===== config.mk =====
export PLATFORM = asap7
export DESIGN_NAME = hazard_ctrl_unit
export DESIGN_NICKNAME = d
export VERILOG_FILES = /design/src/rtl/hazard_ctrl_unit.sv
export SDC_FILE = /design/constraint.sdc
export NUM_CORES = 1
export LEC_CHECK = 0
export BUFFER_PORTS_ARGS = -buffer_cell BUFx2_ASAP7_75t_R
export CAP_MARGIN = 20
export CORE_ASPECT_RATIO = 2
export CORE_MARGIN = 2
export CORE_UTILIZATION = 58
export CORNER = BC
export DETAILED_ROUTE_END_ITERATION = 6
export HOLD_SLACK_MARGIN = 8.0
export MAX_ROUTING_LAYER = M5
export PLACE_DENSITY = 0.84
export SLEW_MARGIN = 30
export SYNTH_ARGS = -nofsm -noshare
export SYNTH_HDL_FRONTEND = slang
export SYNTH_SLANG_ARGS = --single-unit

===== constraint.sdc =====
# times in ps, capacitances in fF
create_clock -name clk -period 380 [get_ports clk]
set_input_delay 38 -clock clk [delete_from_list [all_inputs] [get_ports clk]]
set_output_delay 38 -clock clk [all_outputs]
set_load 2 [all_outputs]

===== src/rtl/hazard_ctrl_unit.sv =====
`default_nettype none
// +------------------------------------------------------------------+
// | hazard_ctrl_unit: load-use/branch/MDU/memory-wait hazard control  |
// | Rev 1.0                                                           |
// +------------------------------------------------------------------+
module hazard_ctrl_unit #(
  parameter int REG_AW  = 5,
  parameter int MDU_LAT = 4,
  parameter int CNT_W   = 32
) (
  input  logic              clk,
  input  logic              rst_n,
  input  logic [REG_AW-1:0] rs_ID,
  input  logic [REG_AW-1:0] rt_ID,
  input  logic              uses_rs_ID,
  input  logic              uses_rt_ID,
  input  logic              mdu_use_ID,
  input  logic [REG_AW-1:0] dest_EX,
  input  logic              MemRead_EX,
  input  logic              mdu_start_EX,
  input  logic              branch_taken_EX,
  input  logic              mem_req_MEM,
  input  logic              mem_ready,
  input  logic              cnt_clr,
  output logic              PC_write_enable,
  output logic              IF_ID_write_enable,
  output logic              IF_ID_flush,
  output logic              ID_EX_write_enable,
  output logic              ID_EX_flush,
  output logic              EX_MEM_write_enable,
  output logic              MEM_WB_flush,
  output logic              mdu_busy,
  output logic [CNT_W-1:0]  stall_cnt,
  output logic [CNT_W-1:0]  flush_cnt
);

  localparam int              MC_W     = $clog2(MDU_LAT + 1);
  localparam logic [MC_W-1:0] MDU_LOAD = MC_W'(MDU_LAT);
  localparam logic [MC_W-1:0] MC_ONE   = MC_W'(1);
  localparam logic [CNT_W-1:0] CNT_MAX = '1;
  localparam logic [CNT_W-1:0] CNT_ONE = CNT_W'(1);

  localparam logic [0:0] S_IDLE = 1'b0;
  localparam logic [0:0] S_BUSY = 1'b1;

  logic [0:0]       state_q, state_d;
  logic [MC_W-1:0]  cnt_q, cnt_d;
  logic [CNT_W-1:0] stall_cnt_q, stall_cnt_d;
  logic [CNT_W-1:0] flush_cnt_q, flush_cnt_d;

  logic freeze;
  logic lu;
  logic md;
  logic branch_flush;

  assign mdu_busy  = (state_q == S_BUSY);
  assign stall_cnt = stall_cnt_q;
  assign flush_cnt = flush_cnt_q;

  always_comb begin
    freeze = mem_req_MEM & ~mem_ready;
    lu     = MemRead_EX & (dest_EX != '0) &
             ((uses_rs_ID & (rs_ID == dest_EX)) | (uses_rt_ID & (rt_ID == dest_EX)));
    md     = mdu_use_ID & (mdu_busy | mdu_start_EX);
    branch_flush = 1'b0;

    PC_write_enable     = 1'b1;
    IF_ID_write_enable  = 1'b1;
    IF_ID_flush         = 1'b0;
    ID_EX_write_enable  = 1'b1;
    ID_EX_flush         = 1'b0;
    EX_MEM_write_enable = 1'b1;
    MEM_WB_flush        = 1'b0;

    // A pending branch under freeze is held in EX and re-presents once memory is ready.
    if (freeze) begin
      PC_write_enable     = 1'b0;
      IF_ID_write_enable  = 1'b0;
      ID_EX_write_enable  = 1'b0;
      EX_MEM_write_enable = 1'b0;
      MEM_WB_flush        = 1'b1;
    end else if (branch_taken_EX) begin
      branch_flush = 1'b1;
      IF_ID_flush  = 1'b1;
      ID_EX_flush  = 1'b1;
    end else if (lu | md) begin
      PC_write_enable    = 1'b0;
      IF_ID_write_enable = 1'b0;
      ID_EX_flush        = 1'b1;
    end
  end

  // The countdown keeps running through a freeze: the MDU itself is not stalled.
  always_comb begin
    state_d = state_q;
    cnt_d   = cnt_q;
    case (state_q)
      S_IDLE: begin
        if (mdu_start_EX & ~freeze) begin
          state_d = S_BUSY;
          cnt_d   = MDU_LOAD;
        end
      end
      S_BUSY: begin
        cnt_d = cnt_q - MC_ONE;
        if (cnt_q == MC_ONE) begin
          state_d = S_IDLE;
        end
      end
      default: begin
        state_d = S_IDLE;
        cnt_d   = '0;
      end
    endcase
  end

  always_comb begin
    stall_cnt_d = stall_cnt_q;
    flush_cnt_d = flush_cnt_q;
    if (cnt_clr) begin
      stall_cnt_d = '0;
      flush_cnt_d = '0;
    end else begin
      if (~PC_write_enable && (stall_cnt_q != CNT_MAX)) begin
        stall_cnt_d = stall_cnt_q + CNT_ONE;
      end
      if (branch_flush && (flush_cnt_q != CNT_MAX)) begin
        flush_cnt_d = flush_cnt_q + CNT_ONE;
      end
    end
  end

  always_ff @(posedge clk or negedge rst_n) begin
    if (!rst_n) begin
      state_q     <= S_IDLE;
      cnt_q       <= '0;
      stall_cnt_q <= '0;
      flush_cnt_q <= '0;
    end else begin
      state_q     <= state_d;
      cnt_q       <= cnt_d;
      stall_cnt_q <= stall_cnt_d;
      flush_cnt_q <= flush_cnt_d;
    end
  end

endmodule
`default_nettype wire


# --- After elaboration in Yosys (flattened, before gate mapping) ---
# Index checks and enable logic that the tools add are counted.
totals:
  regBits: 68
  inputBits: 26
  out_inout_bits: 72
  word_cells: 51
op_classes:
  n_addsub: 3
  eq_ne: 6
  muxes: 19
  bitwise: 14
  reduce_logical: 5
op_table:
  columns: ["op", "n"]
  rows:
  - ["2-to-1 mux 32 bit", 4]
  - ["adder 32 x 1 -> 32 bit, second input constant", 2]
  - ["inequality test 32 bit, second input constant", 2]
  - ["2-to-1 mux 1 bit", 12]
  - ["equality test 5 bit", 2]
  - ["AND 1 bit", 7]
  - ["one-hot mux 3 bit (2 select lines)", 1]
  - ["nonzero test 5 bit", 1]
  - ["NOT 1 bit", 4]
  - ["nonzero test 2 bit", 2]
  - ["equality test 3 x 1 -> 1 bit, second input constant", 1]
  - ["2-to-1 mux 3 bit", 1]
  - ["OR 1 bit", 3]
  - ["subtractor 3 x 1 -> 3 bit, second input constant", 1]
  - ["logical AND 1 bit", 2]
  - ["inequality test 2 bit, second input constant", 1]
  - ["one-hot mux 1 bit (2 select lines)", 1]

# --- Logic depth before layout (Yosys ltp) ---
# Gate-level depths: netlist (run 1).
depth:
  word_depth: 12
  depth_mapped: 9
  mapped_depth_nobuf: 7

# --- Least setup slack after synthesis (run 1) ---
# Ideal clock, no wire load.
synth_timing:
  kind: "reg2reg"
  start: "register flush_cnt_q[0] (netlist: flush_cnt[0])"
  end: "register flush_cnt_q[28] (netlist: flush_cnt[28])"
  setup_ps: 5.9
  arrival_ps: 251.4
  required_time_ps: 374.1
  slack_ps: 122.7
  path_stages_with_launch: 8
  path_buffers: 1
  synth_period_minus_slack_ps: 257.3
  path_cell_list: "DFFASRHQNx1 -> OR4x1 -> OR5x1 -> BUFx3 -> OR3x2 -> OR5x1 -> OR2x2 -> OA211x2"
synth_via:
  elab_chain_len: 3
  word_cells_on_any_way: 6
  classes_between: "1 x add/sub; 1 x eq/ne; 2 x mux; 2 x reduce/logical"
synth_lines:
  columns: ["element", "line", "text"]
  rows:
  - ["start: declaration", "49", "logic [CNT_W-1:0] flush_cnt_q, flush_cnt_d;"]
  - ["start signal: assignment", "143", "flush_cnt_q <= flush_cnt_d;"]
  - ["adder 32 x 1 -> 32 bit / inequality test 32 bit (equally long branches)", "128, 127", null]
  - ["2-to-1 mux 32 bit / logical AND 1 bit (equally long branches)", "127", "if (branch_flush && (flush_cnt_q != CNT_MAX)) begin"]
  - ["2-to-1 mux 32 bit / nonzero test 2 bit (equally long branches)", null, null]
# Parallel ways exist; a longest one is shown, timed or not. The select of a mux whose other input is x is not followed.
# A chain may end at the register's enable or synchronous reset.

# --- Worst setup path in the final report (run 1) ---
layout_timing:
  start: "register flush_cnt_q[0] (netlist: flush_cnt[0])"
  end: "register flush_cnt_q[7] (netlist: flush_cnt[7])"
# Same word-level chain as after synthesis.

==> metrics.yaml, run 1 <==
worst_setup_path:
  cp_max_fo: 21
  critPathArrivalTime_ps: 315
  reg2reg_to: "flush_cnt[7]"
  worst_setup_path_end_kind: "flip-flop"
  cp-start-kind: "flip-flop"
  slowest_stage: "DFFASRHQNx1"
  max_stage_delay_ps: 56
  reg2reg_from: "flush_cnt[0]"
  crit_type: "reg -> reg"
  crit_chain: "OR4x1 > OR5x1 > NOR2x1 > AO31x2 > OR4x1 > AND3x1"
  cp.required_ps: 412
  rrSetupSlack_ps: 97
  rr_worst_depth: 6
  crit_top_cell: "OR4x1"
cts:
  cts.clk_slew.worst_paths_ps: 16
  h-tree-depth: 3
  insertion_delay_ps: 46
  cts_resized: 0
  cts_root_buf: "BUFx4"
  cts_tree: "built"
  cts_sinks: 68
  cts_made_buffers: 9
  cts_buffer_depth: 2
detailed_routing:
  ant_nets: 0
  dr_wl_m3_um: 863
  firstDrtPassIters: 4
  num_vias: 5030
  drc: 0
  wl_um: 1550
  route.m4.wl_um: 147
  drt-m2-wl_um: 413
  routed_via_density: 6.93
  avgRoutedWirePerCell_um: 2.13
  drt_iter0_markers: 104
timing:
  setup_viol: 0
  clock.fmax_mhz: 3530
  setup_tns_ps: 0
  skew_ps: 2.66
  relSlewSlack_pct: 71.3
  finalWorstSetupSlack_ps: 96.7
  rsz0062_at_grt: "false"
  finalHoldViolCount: 0
  min_period_ps: 283
  worstMarginPinSlew_ps: 91.7
  drv_slew: 0
  finalCritPeriodShare_pct: 74.6
  timing.hold.ws_ps: 11.7
logic_synthesis:
  synth_cells: 456
  yosys.cell_types.count: 31
  ys_ff_latch: 68
  postSynthAreaPerCell_um2: 0.135
  yosysSeqAreaShare_pct: 41.8
  yosys_warnings: 1
  syn_area_um2: 61.6
floorplan:
  rows: 53
  ioPinCount: 98
  initial_core_util_pct: 59.9
  dieArea_um2: 210
  core_um2: 103
  die_w_um: 11.3
  die_h_um: 18.6
placed_design:
  placed_cell_area_um2: 73.4
  dp_hpwl_um: 1200
  gp_congestion: 0.672
  io_buffers: 97
  dpl_worst_slack_ps: 105
final_layout:
  final_cell_area_um2: 75.9
  fin_nets: 643
  fillCellCount: 583
  drive_gt1_share_pct: 32.3
  syn2layout_area_growth_pct: 23.1
  diodes: 0
global_routing:
  grt_max_degree: 69
  grt_pass1_vias: 4869
  grt_first_pass_wirelength_um: 2370
  grt_usage_pct: 11.6
  grt_overflow_total: 0
pwr:
  total_power_w: 0.000487
  p_leak_nw: 36.4
  power_density_nw_per_um2: 6410
  ir_drop_mv: 2.06
run:
  cap_violations: 0
status:
  status: "complete, no violations"
min_path:
  hold_path.class: "in -> async"
[cells in the mapped netlist]
master,number,area (µm²)
INVx1,83,3.63
DFFASRHQNx1,68,25.8
AO21x1,35,3.06
OR3x1,27,2.36
AND3x1,26,2.27
OA21x2,25,2.55
OR4x1,24,2.45
BUFx2,22,1.60
OA211x2,21,2.45
NOR2x1,18,1.57
AOI21x1,13,1.52
XNOR2x2,12,1.92
AOI211x1,11,1.92
OR2x2,11,0.962
AND2x2,7,0.612
AND4x1,7,0.714
NAND2x1,7,0.612
OR5x1,7,0.816
AND5x1,5,0.583
AOI221x1,5,1.02
NOR3x1,5,0.802
OAI21x1,5,0.583
NAND3x1,3,0.481
AO31x2,2,0.467
AO221x1,1,0.146
AO22x1,1,0.131
AO32x1,1,0.117
BUFx3,1,0.0875
OA31x2,1,0.219
OR3x2,1,0.102
TIEHIx1,1,0.0437
[through the flow]
stage | instances | util, %
after global placement | 707 | 71.4
final | 726 | 73.8
after global routing | 726 | 73.8
after floorplan | 523 | -
after CTS | 721 | 73.0
after detailed placement | 707 | 71.4
[layout make-up]
| cell class | instances | area, µm² | area share [%] |
|---|---|---|---|
| Multi-Input combinational cell | 281 | 30.5 | 40.1 |
| Clock inverter | 1 | 0.0729 | 0.0961 |
| Tie cell | 68 | 2.97 | 3.92 |
| Inverter | 83 | 3.63 | 4.79 |
| Clock buffer | 13 | 1.57 | 2.08 |
| Tap cell | 106 | 3.09 | 4.07 |
| Sequential cell | 68 | 25.8 | 34.0 |
| Timing Repair Buffer | 106 | 8.28 | 10.9 |
[power by group]
group          total [W]  internal [W]  switching (W)
clock network   0.000195      0.000102      0.0000929
registers       0.000181      0.000169      0.0000122
logic           0.000111     0.0000518      0.0000589
total           0.000487      0.000323       0.000164
[layer usage]
layer / global-route usage [%] / vias up / share of wire (%)
M3: 20.5 / 379 / 56
M5: 4.64 / 0 / 7.9
M7: - / - / 0
M2: 14.4 / 2704 / 27
M6: - / 0 / 0
M1: - / 1847 / -
M4: 3.27 / 100 / 9.5
[cells by family (layout without fill, tap and decap cells)]
kind of cell / Yosys count / after routing / share of synthesized area (%)
AND/OR/NAND/NOR: 148 / 148 / 23.3
XOR/XNOR: 12 / 12 / 3.12
flip-flops: 68 / 68 / 41.8
other: 1 / 68 / 0.0710
AO/OA/AOI/OAI: 121 / 121 / 23.0
buffers and inverters: 106 / 203 / 8.64
[layout by cell type (no fill, tap or decap), types with 2 or more instances in the layout]
cell / n
AND3x1: 26
AND5x1: 5
OR4x1: 24
INVx1: 83
BUFx16f: 2
AOI21x1: 13
AND4x1: 7
AND2x2: 7
BUFx4: 9
OA21x2: 25
AO31x2: 2
BUFx8: 2
NAND2x1: 7
TIEHIx1: 68
OA211x2: 21
NAND3x1: 3
OAI21x1: 5
DFFASRHQNx1: 68
OR2x2: 11
OR3x1: 27
XNOR2x2: 12
NOR3x1: 5
AO21x1: 35
OR5x1: 7
BUFx3: 4
AOI221x1: 5
BUFx2: 101
NOR2x1: 18
AOI211x1: 11
[worst max-delay path by stage]
stage,from,endpoint,slack (ps),cells after the start
global route,flush_cnt[0],flush_cnt[7],92,6
CTS,flush_cnt[0],flush_cnt[24],102,6
floorplan,flush_cnt[0],flush_cnt[28],123,7
global placement,flush_cnt[0],flush_cnt[28],108,6
detailed placement,flush_cnt[0],flush_cnt[28],105,6
finish,flush_cnt[0],flush_cnt[7],97,6
[sequential cells by signal, indices dropped and copies added (netlist names)]
signal     flops
cnt_q          3
flush_cnt     32
mdu_busy       1
stall_cnt     32
[worst max-delay path, delay by kind of cell, from the launching register on]
kind,cells,cell delay [ps]
flops,1,56
compound gates,1,44
simple gates,5,162
[repair_timing]
item,4_1_cts,5_1_grt
setup buffers,0,0
hold buffers,0,3
endpoints found under the hold margin,0,14
Power figures use the tool's default switching activity.
==> inputs of run 2 (changes only) <==
--- a/config.mk
+++ b/config.mk
@@ -9,12 +9,12 @@
 export CAP_MARGIN = 20
 export CORE_ASPECT_RATIO = 2
 export CORE_MARGIN = 2
-export CORE_UTILIZATION = 58
+export CORE_UTILIZATION = 56
 export CORNER = BC
 export DETAILED_ROUTE_END_ITERATION = 6
 export HOLD_SLACK_MARGIN = 8.0
 export MAX_ROUTING_LAYER = M5
-export PLACE_DENSITY = 0.84
+export PLACE_DENSITY = 0.82
 export SLEW_MARGIN = 30
 export SYNTH_ARGS = -nofsm -noshare
 export SYNTH_HDL_FRONTEND = slang
==> constraint.sdc (replaced) <==
# times in ps, capacitances in fF
create_clock -name clk -period 290 [get_ports clk]
set_input_delay 29 -clock clk [delete_from_list [all_inputs] [get_ports clk]]
set_output_delay 29 -clock clk [all_outputs]
set_load 2 [all_outputs]
==> metrics.yaml, run 2 (synthesis gave the netlist of run 1 again) <==
status:
  status: "complete, no violations"
worst_setup_path:
  rrSetupSlack_ps: 13
  cp.required_ps: 322
  max_stage_delay_ps: 53
  reg2reg_from: "flush_cnt[3]"
  slowest_stage: "OR5x1"
  cp-start-kind: "flip-flop"
  crit_chain: "OR4x1 > OR5x1 > NOR2x1 > AO31x2 > OR2x2 > OA211x2"
  startpoint: "flush_cnt[3]"
  rr_worst_depth: 6
  worst_setup_path_end_kind: "flip-flop"
  critPathArrivalTime_ps: 309
  reg2reg_to: "flush_cnt[24]"
  crit_type: "reg -> reg"
  cp_max_fo: 21
timing:
  drv_slew: 0
  clock.fmax_mhz: 3620
  finalHoldViolCount: 0
  setup_tns_ps: 0
  finalCritPeriodShare_pct: 95.4
  setup_viol: 0
  skew_ps: 3.51
  worstMarginPinSlew_ps: 145
  relSlewSlack_pct: 54.6
  rsz0062_at_grt: "false"
  min_period_ps: 277
  timing.hold.ws_ps: 19.6
floorplan:
  core_um2: 107
  ioPinCount: 98
  dieArea_um2: 215
  die_w_um: 11.4
  initial_core_util_pct: 57.5
  die_h_um: 18.8
  rows: 54
detailed_routing:
  firstDrtPassIters: 4
  drt_iter0_markers: 167
  num_vias: 5028
  wl_um: 1550
  route.m4.wl_um: 137
  drc: 0
  routed_via_density: 6.89
  avgRoutedWirePerCell_um: 2.13
  drt-m2-wl_um: 424
  top_layer: "M5"
  ant_nets: 0
  dr_wl_m3_um: 893
placed_design:
  io_buffers: 97
  dp_hpwl_um: 1210
  gp_congestion: 0.686
min_path:
  hold_depth: 4
  min_to: "mdu_busy"
  hold_path.class: "in -> reg"
  hold_path_startpoint: "mdu_start_EX"
pwr:
  p_leak_nw: 36.3
  ir_drop_mv: 2.53
  power_density_nw_per_um2: 8390
global_routing:
  grt_usage_pct: 11.2
  grt_first_pass_wirelength_um: 2440
  grt_pass1_vias: 4903
  grt_max_degree: 54
  grt_overflow_total: 0
final_layout:
  fin_nets: 645
  diodes: 0
  drive_gt1_share_pct: 32.5
  final_cell_mix: "BUFx2, INVx1, DFFASRHQNx1, TIEHIx1, AO21x1"
  final_common_cell: "BUFx2"
  syn2layout_area_growth_pct: 22.9
  fillCellCount: 590
cts:
  cts_sinks: 68
  insertion_delay_ps: 47
  h-tree-depth: 3
  cts_buffer_depth: 2
  cts_made_buffers: 9
  cts_tree: "built"
  cts_setup_buffers: 0
  cts.clk_slew.worst_paths_ps: 17
  cts_root_buf: "BUFx4"
run:
  cap_violations: 0
-- run 2: area by class of cell --
class / instances / area [µm²] / area share, %
flip-flops and latches: 68 / 25.8 / 34.1
tie cells: 68 / 2.97 / 3.93
well taps: 108 / 3.15 / 4.16
multi-input cells: 281 / 30.5 / 40.2
clock buffers: 13 / 1.53 / 2.02
repair buffers: 108 / 8.09 / 10.7
clock inverters: 1 / 0.0729 / 0.0963
inverters: 83 / 3.63 / 4.80
-- run 2: metrics by stage --
stage,instances,worst slack [ps],area [µm²],total power (W),utilization (%)
2_1_floorplan,523,32.7,64.5,0.000350,-
3_3_place_gp,712,24.6,73.8,0.000382,68.9
3_5_place_dp,712,20.9,73.8,0.000384,68.9
4_1_cts,729,16.7,75.6,0.000633,70.6
5_1_grt,730,6.32,75.7,0.000654,70.7
6_report,730,13.5,75.7,0.000635,70.7
-- run 2: worst max path at each step --
stage / to / depth (start not counted)
after floorplan: flush_cnt[28] / 7
after global placement: flush_cnt[28] / 6
after detailed placement: flush_cnt[24] / 6
after CTS: flush_cnt[24] / 6
after global routing: flush_cnt[24] / 6
final: flush_cnt[24] / 6
-- run 2: critical path: cells and delay by family, from the launching register on --
kind	cells	cell delay, ps
AND/OR/NAND/NOR	4	144
AO/OA/AOI/OAI	2	64
flip-flops	1	51
-- run 2: where the power goes --
group	total, W	switching [W]	internal [W]
clock	0.000254	0.000123	0.000131
combinational	0.000145	0.0000783	0.0000669
sequential	0.000236	0.0000150	0.000221
total	0.000635	0.000217	0.000418
-- run 2: repair_timing --
item | 4_1_cts | 5_1_grt
hold buffers | 3 | 1
gates resized for setup | 0 | 0
endpoints found under the hold margin | 16 | 2
-- run 2: metal layers --
layer | up-vias | global-route usage, %
M1 | 1851 | -
M2 | 2730 | 13.5
M3 | 354 | 20.8
M4 | 93 | 3.04
M5 | 0 | 3.90
M6 | 0 | -
M7 | - | -
==> inputs of run 3 (changes only) <==
--- a/config.mk
+++ b/config.mk
@@ -9,12 +9,13 @@
 export CAP_MARGIN = 20
 export CORE_ASPECT_RATIO = 2
 export CORE_MARGIN = 2
-export CORE_UTILIZATION = 56
+export CORE_UTILIZATION = 57
 export CORNER = BC
+export CTS_BUF_LIST = BUFx8_ASAP7_75t_R
 export DETAILED_ROUTE_END_ITERATION = 6
 export HOLD_SLACK_MARGIN = 8.0
 export MAX_ROUTING_LAYER = M5
-export PLACE_DENSITY = 0.82
+export PLACE_DENSITY = 0.83
 export SLEW_MARGIN = 30
 export SYNTH_ARGS = -nofsm -noshare
 export SYNTH_HDL_FRONTEND = slang
==> metrics.yaml, run 3 (synthesis gave the netlist of run 1 again) <==
detailed_routing:
  ant_nets: 0
  drt-m2-wl_um: 413
  avgRoutedWirePerCell_um: 2.16
  firstDrtPassIters: 4
  route.m4.wl_um: 160
  wl_um: 1560
  num_vias: 5042
  dr_wl_m3_um: 893
  drt_iter0_markers: 160
  drc: 0
  routed_via_density: 6.96
global_routing:
  grt_usage_pct: 11.8
  grt_max_degree: 44
  grt_pass1_vias: 4870
  grt_overflow_total: 0
  grt_first_pass_wirelength_um: 2440
floorplan:
  ioPinCount: 98
  die_h_um: 18.7
  dieArea_um2: 212
  die_w_um: 11.4
  rows: 53
  initial_core_util_pct: 59.0
  core_um2: 104
worst_setup_path:
  cp.required_ps: 316
  cp_max_fo: 21
  rrSetupSlack_ps: 16
  cp-start-kind: "flip-flop"
  critPathArrivalTime_ps: 301
  crit_type: "reg -> reg"
  worst_setup_path_end_kind: "flip-flop"
timing:
  finalHoldViolCount: 0
  worstMarginPinSlew_ps: 149
  finalCritPeriodShare_pct: 94.6
  setup_tns_ps: 0
  min_period_ps: 274
  setup_viol: 0
  relSlewSlack_pct: 53.4
  drv_slew: 0
  skew_ps: 2.40
  finalWorstSetupSlack_ps: 15.5
  clock.fmax_mhz: 3640
  timing.hold.ws_ps: 12.5
  rsz0062_at_grt: "false"
cts:
  cts_root_buf: "BUFx8"
  cts_made_buffers: 9
  cts_setup_buffers: 0
  cts_buffer_depth: 2
  insertion_delay_ps: 40
  cts_sinks: 68
  cts.clk_slew.worst_paths_ps: 11
  cts_tree: "built"
  h-tree-depth: 3
  cts.hold.buffers_added: 0
  cts_resized: 0
placed_design:
  dp_hpwl_um: 1210
  gp_congestion: 0.697
  dpl_worst_slack_ps: 20.7
  io_buffers: 97
final_layout:
  final_common_cell: "BUFx2"
  final_cell_mix: "BUFx2, INVx1, DFFASRHQNx1, TIEHIx1, AO21x1"
  fin_nets: 640
  diodes: 0
  syn2layout_area_growth_pct: 23.2
  drive_gt1_share_pct: 31.7
pwr:
  power_density_nw_per_um2: 9210
  p_leak_nw: 36.6
  ir_drop_mv: 3.90
run:
  cap_violations: 0
min_path:
  hold_path.class: "in -> reg"
status:
  status: "complete, no violations"
-- run 3: changes by cell type in the layout (fill, tap and decap cells not counted) --
cell	delta
BUFx12	-2
INVx1	+2
BUFx4	-9
BUFx8	+12
BUFx3	-1
BUFx2	-6
-- run 3: report_power, final --
part | internal [W] | switching (W)
clock | 0.000189 | 0.000130
sequential | 0.000222 | 0.0000147
combinational | 0.0000660 | 0.0000773
total | 0.000477 | 0.000221
-- run 3: layout make-up --
type	count	area (µm²)
well taps	106	3.09
clock buffers	12	2.10
tie cells	68	2.97
clock inverters	3	0.160
multi-input cells	281	30.5
inverters	83	3.63
flip-flops and latches	68	25.8
fillers	586	28.4
repair buffers	103	7.71
-- run 3: per-stage QoR --
| stage | cells | area (µm²) | total power (W) | utilization [%] |
|---|---|---|---|---|
| 6_report | 724 | 75.9 | 0.000699 | 72.8 |
| 3_5_place_dp | 709 | 73.6 | 0.000384 | 70.6 |
| 4_1_cts | 724 | 75.9 | 0.000699 | 72.8 |
| 2_1_floorplan | 523 | 64.5 | 0.000350 | - |
| 5_1_grt | 724 | 75.9 | 0.000717 | 72.8 |
| 3_3_place_gp | 709 | 73.6 | 0.000382 | 70.6 |
-- run 3: layer usage --
metal  GRT usage, %  part of all wire (%)  vias up
M1                -                     -     1842
M2             15.3                    26     2747
M3             21.4                    57      373
M4             3.25                    10       80
M5             3.56                   6.1        0
M6                -                     0        0
M7                -                     0        -
-- run 3: worst max-delay path, stage by stage, from the launching register on --
cell	delay, ps
DFFASRHQNx1	49
OR4x1	40
OR5x1	52
NOR2x1	27
AO31x2	44
OR2x2	24
OA211x2	19
-- run 3: final timing paths --
check / cells after the start / startpoint / to
worst max-delay path: 6 / flush_cnt[3] / flush_cnt[24]
worst min-delay path: 3 / mdu_start_EX / mdu_busy
worst max register to register: 6 / flush_cnt[3] / flush_cnt[24]
worst min register to register: 1 / stall_cnt[12] / stall_cnt[12]
max in group asynchronous: 2 / rst_n / flush_cnt[23]
min in group asynchronous: 1 / rst_n / stall_cnt[3]
